### src/rtl/maxpool_slb_ctrl.sv
// Control sequencer for the 2x2 stride-2 max-pool stage: counts raster pixels,
// drives the line-buffer shift/row-parity controls and issues one strobe per 2x2 window.
module maxpool_slb_ctrl #(
  parameter int CNT_W = 5
) (
  input  logic             clk,
  input  logic             rst_n,
  input  logic             start,
  input  logic [CNT_W-1:0] cfg_width,
  input  logic [CNT_W-1:0] cfg_height,
  input  logic             in_valid,
  output logic             in_ready,
  output logic             slb_shift,
  output logic             row_odd,
  output logic             win_valid,
  output logic [CNT_W-2:0] win_row,
  output logic [CNT_W-2:0] win_col,
  input  logic             out_ready,
  output logic             busy,
  output logic             frame_done
);

  typedef enum logic [1:0] {IDLE, RUN, FLUSH, DONE} state_t;

  localparam logic [CNT_W-1:0] DIM_MIN = CNT_W'(2);
  localparam logic [CNT_W-1:0] ONE     = CNT_W'(1);

  state_t           state_reg;
  logic [CNT_W-1:0] w_last_reg;
  logic [CNT_W-1:0] h_last_reg;
  logic [CNT_W-1:0] row_reg;
  logic [CNT_W-1:0] col_reg;

  logic cfg_ok;
  logic accept;
  logic col_last;
  logic row_last;
  logic win_done;
  logic win_take;

  assign cfg_ok    = (cfg_width >= DIM_MIN) && (cfg_height >= DIM_MIN);
  // Stall input only while a finished window is waiting on downstream.
  assign in_ready  = (state_reg == RUN) && !(win_valid && !out_ready);
  assign accept    = in_valid && in_ready;
  assign slb_shift = accept;
  assign col_last  = (col_reg == w_last_reg);
  assign row_last  = (row_reg == h_last_reg);
  assign win_done  = accept && row_reg[0] && col_reg[0];
  assign win_take  = win_valid && out_ready;

  always_ff @(posedge clk or negedge rst_n) begin
    if (!rst_n) begin
      state_reg  <= IDLE;
      w_last_reg <= '0;
      h_last_reg <= '0;
      row_reg    <= '0;
      col_reg    <= '0;
      row_odd    <= 1'b0;
      win_valid  <= 1'b0;
      win_row    <= '0;
      win_col    <= '0;
      busy       <= 1'b0;
      frame_done <= 1'b0;
    end else begin
      case (state_reg)
        IDLE: begin
          if (start && cfg_ok) begin
            w_last_reg <= cfg_width - ONE;
            h_last_reg <= cfg_height - ONE;
            row_reg    <= '0;
            col_reg    <= '0;
            row_odd    <= 1'b0;
            busy       <= 1'b1;
            state_reg  <= RUN;
          end
        end
        RUN: begin
          if (win_done) begin
            win_valid <= 1'b1;
            win_row   <= row_reg[CNT_W-1:1];
            win_col   <= col_reg[CNT_W-1:1];
          end else if (win_take) begin
            win_valid <= 1'b0;
          end
          if (accept) begin
            if (col_last) begin
              col_reg <= '0;
              // Row stays on the last row so row_odd holds until the frame closes.
              if (row_last) begin
                state_reg <= FLUSH;
              end else begin
                row_reg <= row_reg + ONE;
                row_odd <= ~row_reg[0];
              end
            end else begin
              col_reg <= col_reg + ONE;
            end
          end
        end
        FLUSH: begin
          if (!win_valid || out_ready) begin
            win_valid  <= 1'b0;
            frame_done <= 1'b1;
            state_reg  <= DONE;
          end
        end
        DONE: begin
          frame_done <= 1'b0;
          busy       <= 1'b0;
          row_reg    <= '0;
          col_reg    <= '0;
          row_odd    <= 1'b0;
          state_reg  <= IDLE;
        end
        default: state_reg <= IDLE;
      endcase
    end
  end

endmodule
### config.mk
export PLATFORM = ihp-sg13g2
export DESIGN_NAME = maxpool_slb_ctrl
export DESIGN_NICKNAME = d
export VERILOG_FILES = /design/src/rtl/maxpool_slb_ctrl.sv
export SDC_FILE = /design/constraint.sdc
export NUM_CORES = 1
export LEC_CHECK = 0
export BUFFER_PORTS_ARGS = -buffer_cell sg13g2_buf_4
export CORE_MARGIN = 20
export CORE_UTILIZATION = 50
export CTS_BUF_LIST = sg13g2_buf_8 sg13g2_buf_16
export CTS_CLUSTER_SIZE = 6
export DETAILED_ROUTE_END_ITERATION = 6
export HOLD_SLACK_MARGIN = 0.05
export PLACE_DENSITY = 0.85
export RECOVER_POWER = 100
export SYNTH_ARGS = -nofsm -noshare
export SYNTH_HDL_FRONTEND = slang
export SYNTH_SLANG_ARGS = --single-unit
export TNS_END_PERCENT = 10
### constraint.sdc
create_clock -name clk -period 1.4 [get_ports clk]
set_clock_uncertainty 0.1 [all_clocks]
set_input_delay 0.21 -clock clk [delete_from_list [all_inputs] [get_ports clk]]
set_output_delay 0.21 -clock clk [all_outputs]
set_load 0.05 [all_outputs]
==> results of run 1 <==
[metal layers]
layer / GRT usage / wire length [µm] / part of all wire
Metal2: 0.1434 / 2840 / 0.51
Metal4: 0 / 116 / 0.021
Metal5: 0 / 0 / 0
Metal3: 0.09434 / 2575 / 0.47
[cell usage after synthesis (6+ instances only)]
library cell	n
dfrbpq_1	33
a21oi_1	17
nand2_1	15
o21ai_1	15
inv_1	14
nor2_1	13
xor2_1	10
mux2_1	8
nand3_1	6
nor2b_1	6
nor3_1	6
[layout make-up]
class,instances,area [µm²],share of cell area
flip-flops and latches,33,1617,0.4282
repair buffers,50,466.3,0.1235
inverters,14,76.20,0.02018
clock inverters,7,38.10,0.01009
multi-input cells,131,1366,0.3618
clock buffers,9,212.3,0.05622
[worst paths after layout]
check                                end  slack, ns  cells after the start
min                        w_last_reg[0]       0.10                      2
min in group asynchronous     col_reg[3]       0.27                      1
max reg2reg                 state_reg[1]       0.09                      6
max                         state_reg[1]       0.09                      6
min reg2reg                   win_row[2]       0.18                      2
max in group asynchronous     win_row[3]       0.65                      2
[stage by stage]
stage          area (µm²)  hold WS, ns
6_report             3776       0.1007
3_5_place_dp         3625       0.1787
4_1_cts              3876      0.09352
2_1_floorplan        3099       0.1822
3_3_place_gp         3625       0.1793
5_1_grt              3776      0.09276
[report_power, final]
part	switching (mW)	internal, mW
Clock	0.272	0.486
Sequential	0.136	1.63
Combinational	0.607	0.329
[kinds of logic (layout without fill, tap and decap cells)]
| family | Yosys count | after routing | synth area share |
|---|---|---|---|
| and+or+nand+nor | 67 | 67 | 0.1957 |
| AOI/OAI and AO/OA | 41 | 41 | 0.1300 |
| DFF | 33 | 33 | 0.5220 |
| buffers and inverters | 18 | 80 | 0.03515 |
| xor gates and xnor gates | 15 | 15 | 0.07030 |
| muxes | 8 | 8 | 0.04687 |
==> run metrics, run 1 <==
status complete, no violations; CP max stage cell dfrbpq_1; non-filler instance count after layout 244; final-stage net count 254; drt wl/cell 22.68 µm; CP required 1.35 ns; max-fanout violation count 0; Clk pin slew, worst setup/hold paths 0.02 ns; post-route ant nets 0; share of the synthesized area in the top cell type 0.5220; syn_area_per_cell between 15 and 20 µm²; vias in the first global route 1482; total power ~3.5 mW; Hold/Removal Path Class in2reg; total negative slack 0 ns; Placed Cells roughly 230; Max H-tree Level 3; DRT Pass-1 Iters 4; CP Launch Type flop; Antenna Cells 0; ranking of synthesized cells by area dfrbpq_1 52%, a21oi_1 5.0%, mux2_1 4.7%, xor2_1 4.7%, o21ai_1 4.4%; core footprint 5915 µm²; GRT overflow 0; TritonCTS Buffers 9; post-synth top area cell dfrbpq_1; Max FO, Critical Path 6; largest net degree at the start of global routing 9; sequential-to-total area share from yosys stat 0.5220; FILL cells around 320; die width 118.7 µm; CTS tree built; commonest non-fill, non-tap cell in the layout buf_1; initial antenna violation count 0; CTS Sinks 33; Worst EP arrival 1.26 ns; mapped cell area 3097 µm²; HPWL Detailed 4276 µm; Final setup viols 0; CP bufs+invs 1; Fin. Hold Viols 0; Clk Latency, worst-skew pair 0.17 ns; Root Buffer buf_8; PwrDens 917.1 nW/µm²; ys flop type dfrbpq_1; Post-route DRC 0; I/O pin count 29; Chip Height ~120 µm; Die ar. between 10000 and 15000 µm²; RSZ-0062 raised after global routing no; WL final around 5500 µm; Post-Syn Nets 197; n_taps 0; post-CTS resize count 0; most frequent cells in the layout 35 x buf_1, 33 x dfrbpq_1, 21 x inv_1, 18 x a21oi_1; hold path startpoint cfg_width[0]; delay-heaviest family, CP simple AND/OR/NAND/NOR gates; # port buffers 28; count of cell types in the netlist 27; worst slew pin tran between 0.2 and 0.3 ns; Final Core Density 0.6383; total number of vias 1430; postcts setup bufs 0; Rel. slew slack 0.8990; Via density between 5 and 6; leakage power 152.7 nW; CP endpoint kind flop; Achievable Freq 0.7632 GHz; slowest cell delay on critical path 0.21 ns; Iter 0 DRT Violations 58; time the worst path needs with I/O delays and setup 1.310 ns; Placement Setup Slack 0.1143 ns; GPL Wtd Cong a little under 0.5; Final WS setup 0.08971 ns; sequence of cells on the critical path xor2_1 > nor2_1 > a21oi_1 > buf_1 > nor3_1 > or2_1; Layout area overhead 21.91%; Peak VDD IR 7.721 mV; count of warnings emitted by yosys 1; worst-case clock buffer depth 2; synthesized flop and latch total 33; RR Startpoint col_reg[4]; Final Slew Violations 0; cells after synthesis 182; # hold bufs at CTS 0; Setup CP Type reg2reg; GRT Util Overall 0.05791; Setup crit start col_reg[4]; global-route wire length before repair approximately 8900 µm; Initial Util 0.5236; row count 20; Tcrit/Tclk final 0.9359; max_cap viols 0; share of cells above drive strength 1 0.1107
No activity file was read; power rests on OpenSTA's default activity.
==> run 2: changes to the inputs <==
CORE_UTILIZATION = 55   (was 50)
PLACE_DENSITY = 0.76   (was 0.85)
==> run 2 against run 1 <==
Clock power barely moved; clock-buffer cell count unchanged; die area fell by 6.1%.
==> run metrics, run 2 (synthesis results as in run 1) <==
row count 19 (was 20); FILL cells 250 (was 318); P_int 2.437 mW (was 2.448 mW); share of cells above drive strength 1 0.1130 (was 0.1107); Root Buffer buf_8 (unchanged); RR Startpoint state_reg[1] (was col_reg[4]); Clock Power Share 0.219 (about the same); Final Slew Violations 0 (unchanged); placed cell area 3596 µm² (was 3625 µm²); Achievable Freq 0.7738 GHz (was 0.7632 GHz); total negative slack 0 ns (unchanged); Max H-tree Level 3 (unchanged); CTS tree built (unchanged); flop-to-flop setup slack 0.11 ns (was 0.09 ns); Reg2Reg Depth 5 (was 6); Chip Height 115.0 µm (was 118.7 µm); max-fanout violation count 0 (unchanged); Post-route DRC 0 (unchanged); RSZ-0062 raised after global routing no (unchanged); Logic pwr share 0.269 (was 0.270); core footprint 5378 µm² (was 5915 µm²); Initial Util 0.5759 (was 0.5236); die width 115.0 µm (was 118.7 µm); Antenna Cells 0 (unchanged); HPWL Detailed 4468 µm (was 4276 µm); Worst EP arrival 1.24 ns (was 1.26 ns); GPL Wtd Cong 0.5253 (was 0.4947); n_taps 0 (unchanged); commonest non-fill, non-tap cell in the layout dfrbpq_1 (was buf_1); PwrDens 924.5 nW/µm² (was 917.1 nW/µm²); worst slew pin tran 0.3102 ns (was 0.2532 ns); DRT Pass-1 Iters 4 (unchanged); GRT Util Overall 0.06253 (was 0.05791); CP required 1.35 ns (about the same); CTS Sinks 33 (unchanged); top sig layer Metal4 (unchanged); Hold/Removal Path Class in2reg (unchanged); Tcrit/Tclk final 0.9231 (was 0.9359); # port buffers 28 (unchanged); Metal4 WL 154 µm (was 116 µm); Setup CP Type reg2reg (unchanged); status complete, no violations (unchanged); sequential power share 0.512 (was 0.511); Layout area overhead 20.39% (was 21.91%); Placed Cells 223 (was 226); Die ar. 13230 µm² (was 14090 µm²); Finished Cell Area 3729 µm² (was 3776 µm²); total number of vias 1462 (was 1430); worst-case clock buffer depth 2 (unchanged); drt wl/cell 23.32 µm (was 22.68 µm); # hold bufs at CTS 0 (unchanged); final-stage net count 249 (was 254); Fin. Hold Viols 0 (unchanged); I/O pin count 29 (unchanged); Clk Latency, worst-skew pair 0.17 ns (about the same); vias in the first global route 1395 (was 1482); Rel. slew slack 0.8763 (was 0.8990); non-filler instance count after layout 239 (was 244); critical path capture point row_reg[4] (was state_reg[1]); CP Launch Type flop (unchanged); Net Switching 1.010 mW (was 1.015 mW); Setup crit start state_reg[1] (was col_reg[4]); initial antenna violation count 0 (unchanged); postcts setup bufs 0 (unchanged); post-CTS resize count 0 (unchanged); WL Metal3 2523 µm (was 2575 µm); Metal2 WL 2895 µm (was 2840 µm); CP endpoint kind flop (unchanged); post-route ant nets 0 (unchanged); most frequent cells in the layout 33 x dfrbpq_1, 32 x buf_1, 20 x inv_1, 17 x a21oi_1 (was 35 x buf_1, 33 x dfrbpq_1, 21 x inv_1, 18 x a21oi_1); global-route wire length before repair 8776 µm (was 8906 µm); largest net degree at the start of global routing 9 (unchanged); Net Sw Frac 0.2930 (was 0.2931); max_cap viols 0 (unchanged); Via density 6.117 (was 5.861); Final setup viols 0 (unchanged); time the worst path needs with I/O delays and setup 1.292 ns (was 1.310 ns); Clk pin slew, worst setup/hold paths 0.03 ns (was 0.02 ns); RR Endpoint row_reg[4] (was state_reg[1]); leakage power 128.6 nW (was 152.7 nW); Max FO, Critical Path 8 (was 6); TritonCTS Buffers 9 (unchanged); Iter 0 DRT Violations 89 (was 58); GRT overflow 0 (unchanged); Peak VDD IR 5.837 mV (was 7.721 mV); total power 3.447 mW (was 3.463 mW); WL final 5573 µm (was 5533 µm)
==> run 2: layer usage <==
| metal | track usage | vias to the layer above |
|---|---|---|
| Metal2 | 0.1531 | 668 |
| Metal1 | - | 764 |
| Metal3 | 0.1020 | 30 |
| Metal4 | 0.001115 | 0 |
| Metal5 | 0 | - |
==> run 2: layout make-up <==
cell class	instances	area [µm²]	area share
timing repair buffer	45	415.5	0.1114
clock buffer	9	212.3	0.05693
clock inverter	7	38.10	0.01022
multi-input combinational	131	1368	0.3669
inverter	14	78.02	0.02092
sequential	33	1617	0.4336
==> run 2: how the worst min path moves through the flow <==
stage / startpoint / to / slack, ns / cells after the start
6_report: cfg_width[0] / w_last_reg[0] / 0.11 / 2
5_1_grt: cfg_width[0] / w_last_reg[0] / 0.10 / 2
4_1_cts: cfg_width[0] / w_last_reg[0] / 0.11 / 2
3_5_place_dp: win_row[0] / win_row[0] / 0.18 / 2
3_3_place_gp: win_col[1] / win_col[1] / 0.18 / 2
2_1_floorplan: cfg_width[0] / w_last_reg[0] / 0.18 / 1
==> run 2: through the flow <==
| stage | hold WS (ns) | setup slack (ns) | utilization |
|---|---|---|---|
| after floorplan | 0.1822 | 0.01938 | - |
| after global placement | 0.1758 | 0.1321 | 0.6687 |
| after detailed placement | 0.1833 | 0.06010 | 0.6687 |
| after CTS | 0.1077 | 0.06810 | 0.7153 |
| after global routing | 0.1036 | 0.04818 | 0.6933 |
| final | 0.1091 | 0.1077 | 0.6933 |
==> run 2: critical path, stage by stage (launching register included) <==
cell      delay, ns
dfrbpq_1       0.19
nand2b_1       0.11
nor4_1         0.30
a21oi_2        0.17
or3_1          0.19
a21o_1         0.12
==> run 2: power by group through the flow <==
stage / sequential, mW / clock, mW / combinational, mW
4_1_cts: 1.77 / 0.769 / 1.02
3_3_place_gp: 1.78 / 0 / 0.994
2_1_floorplan: 1.98 / 0 / 0.454
3_5_place_dp: 1.78 / 0 / 1.02
5_1_grt: 1.79 / 0.806 / 1.01
6_report: 1.77 / 0.755 / 0.927
==> run 3: changes to the inputs <==
PLACE_DENSITY = 0.79   (was 0.76)
==> run 3 against run 2 <==
Worst hold slack worse by 0.0027 ns; critical path depth unchanged; cell count is 1.3% higher; combinational power rose by 0.5%; global-route usage down 0.064 points; sequential share of layout area shrank 0.17 points; clock power about the same; via count is 1.2% lower; sequential power hardly changed; clock-buffer cell count unchanged; register-to-register slack about the same; non-clock buffer count is 3 higher.
==> run metrics, run 3 (synthesis results as in run 1) <==
HPWL Detailed 4284 µm (was 4468 µm); Final Slew Violations 0 (unchanged); Post-route DRC 0 (unchanged); Rel. slew slack 0.9029 (was 0.8763); initial antenna violation count 0 (unchanged); vias in the first global route 1446 (was 1395); Root Buffer buf_8 (unchanged); total power 3.452 mW (was 3.447 mW); most frequent cells in the layout 35 x buf_1, 33 x dfrbpq_1, 20 x inv_1, 17 x a21oi_1 (was 33 x dfrbpq_1, 32 x buf_1, 20 x inv_1, 17 x a21oi_1); Final setup viols 0 (unchanged); Fin. Hold Viols 0 (unchanged); drt wl/cell 22.44 µm (was 23.32 µm); Via density 5.971 (was 6.117); status complete, no violations (unchanged); final-stage net count 252 (was 249); Layout area overhead 20.86% (was 20.39%); Antenna Cells 0 (unchanged); Hold Worst Slack 0.1064 ns (was 0.1091 ns); core footprint 5378 µm² (unchanged); CP max stage cell nor4_1 (unchanged); Chip Height 115.0 µm (unchanged); commonest non-fill, non-tap cell in the layout buf_1 (was dfrbpq_1); share of cells above drive strength 1 0.1074 (was 0.1130); CP required 1.35 ns (about the same); Max H-tree Level 3 (unchanged); Final Core Density 0.6960 (was 0.6933); RSZ-0062 raised after global routing no (unchanged); Finished Cell Area 3743 µm² (was 3729 µm²); max-fanout violation count 0 (unchanged); hold path depth 2 (unchanged); GRT overflow 0 (unchanged); row count 19 (unchanged); CP Launch Type flop (unchanged); leakage power 124.1 nW (was 128.6 nW); I/O pin count 29 (unchanged); CTS Sinks 33 (unchanged); Initial Util 0.5759 (unchanged); placed cell area 3618 µm² (was 3596 µm²); Clk Latency, worst-skew pair 0.17 ns (about the same); Peak VDD IR 6.323 mV (was 5.837 mV); CTS tree built (unchanged); CP endpoint kind flop (unchanged); postcts setup bufs 0 (unchanged); Final WS setup 0.1115 ns (was 0.1077 ns); largest net degree at the start of global routing 9 (unchanged); Max FO, Critical Path 7 (was 8); time the worst path needs with I/O delays and setup 1.289 ns (was 1.292 ns); PwrDens 922.3 nW/µm² (was 924.5 nW/µm²); worst slew pin tran 0.2435 ns (was 0.3102 ns); Tcrit/Tclk final 0.9204 (was 0.9231); WL final 5431 µm (was 5573 µm); # port buffers 28 (unchanged); Placed Cells 226 (was 223); die width 115.0 µm (unchanged); FILL cells 267 (was 250); Die ar. 13230 µm² (unchanged); GRT Util Overall 0.06189 (was 0.06253); slowest cell delay on critical path 0.24 ns (was 0.30 ns); Worst EP arrival 1.23 ns (was 1.24 ns); Hold/Removal Path Class in2reg (unchanged); max_cap viols 0 (unchanged); multi-input logic area 1361 µm² (was 1368 µm²); delay-heaviest family, CP buffers and inverters (was simple AND/OR/NAND/NOR gates); sequence of cells on the critical path buf_1 > nor4_1 > buf_1 > buf_1 > mux2_1 (was nand2b_1 > nor4_1 > a21oi_2 > or3_1 > a21o_1); Setup CP Type reg2reg (unchanged); total negative slack 0 ns (unchanged); most used cell along the critical path buf_1; Placement Setup Slack 0.06616 ns (was 0.06010 ns); n_taps 0 (unchanged); Storage cell area 1617 µm² (unchanged); post-route ant nets 0 (unchanged); TritonCTS Buffers 9 (unchanged); Levels on crit path 5 (unchanged); DRT Pass-1 Iters 4 (unchanged); Achievable Freq 0.7761 GHz (was 0.7738 GHz); Reg2Reg Depth 5 (unchanged); worst-case clock buffer depth 2 (unchanged); CP bufs+invs 3 (was 0); GPL Wtd Cong 0.5074 (was 0.5253); total number of vias 1445 (was 1462); global-route wire length before repair 8755 µm (was 8776 µm); Iter 0 DRT Violations 78 (was 89); Clk pin slew, worst setup/hold paths 0.03 ns (about the same); non-filler instance count after layout 242 (was 239)
run 3: repair_timing:
item,CTS,global route
setup endpoints to repair,0,3
resized for setup,0,1
hold buffers,0,0
run 3: layout make-up:
type | instances | share of cell area
clock buffer | 9 | 0.05671
sequential | 33 | 0.4319
timing repair buffer | 48 | 0.1168
multi-input combinational | 131 | 0.3635
clock inverter | 7 | 0.01018
inverter | 14 | 0.02084
run 3: report_power, final:
| part | switching [mW] | internal (mW) |
|---|---|---|
| Combinational | 0.611 | 0.321 |
| Sequential | 0.131 | 1.63 |
| Clock | 0.270 | 0.486 |
| Total | 1.01 | 2.44 |
run 3: path summary, 6_finish.rpt:
| check | from | to | slack [ns] |
|---|---|---|---|
| setup / recovery | state_reg[0] | h_last_reg[0] | 0.11 |
| hold / removal | cfg_width[0] | w_last_reg[0] | 0.11 |
| setup reg to reg | state_reg[0] | h_last_reg[0] | 0.11 |
| hold reg to reg | win_row[2] | win_row[2] | 0.18 |
| max in group asynchronous | rst_n | h_last_reg[0] | 0.66 |
| min in group asynchronous | rst_n | win_row[3] | 0.25 |
run 3: routing by layer:
layer | GRT usage | vias to the layer above | part of all wire | wire [µm]
Metal1 | - | 770 | - | -
Metal2 | 0.1531 | 653 | 0.53 | 2881
Metal3 | 0.1006 | 22 | 0.46 | 2473
Metal4 | 0 | 0 | 0.014 | 76
Metal5 | 0 | - | 0 | 0
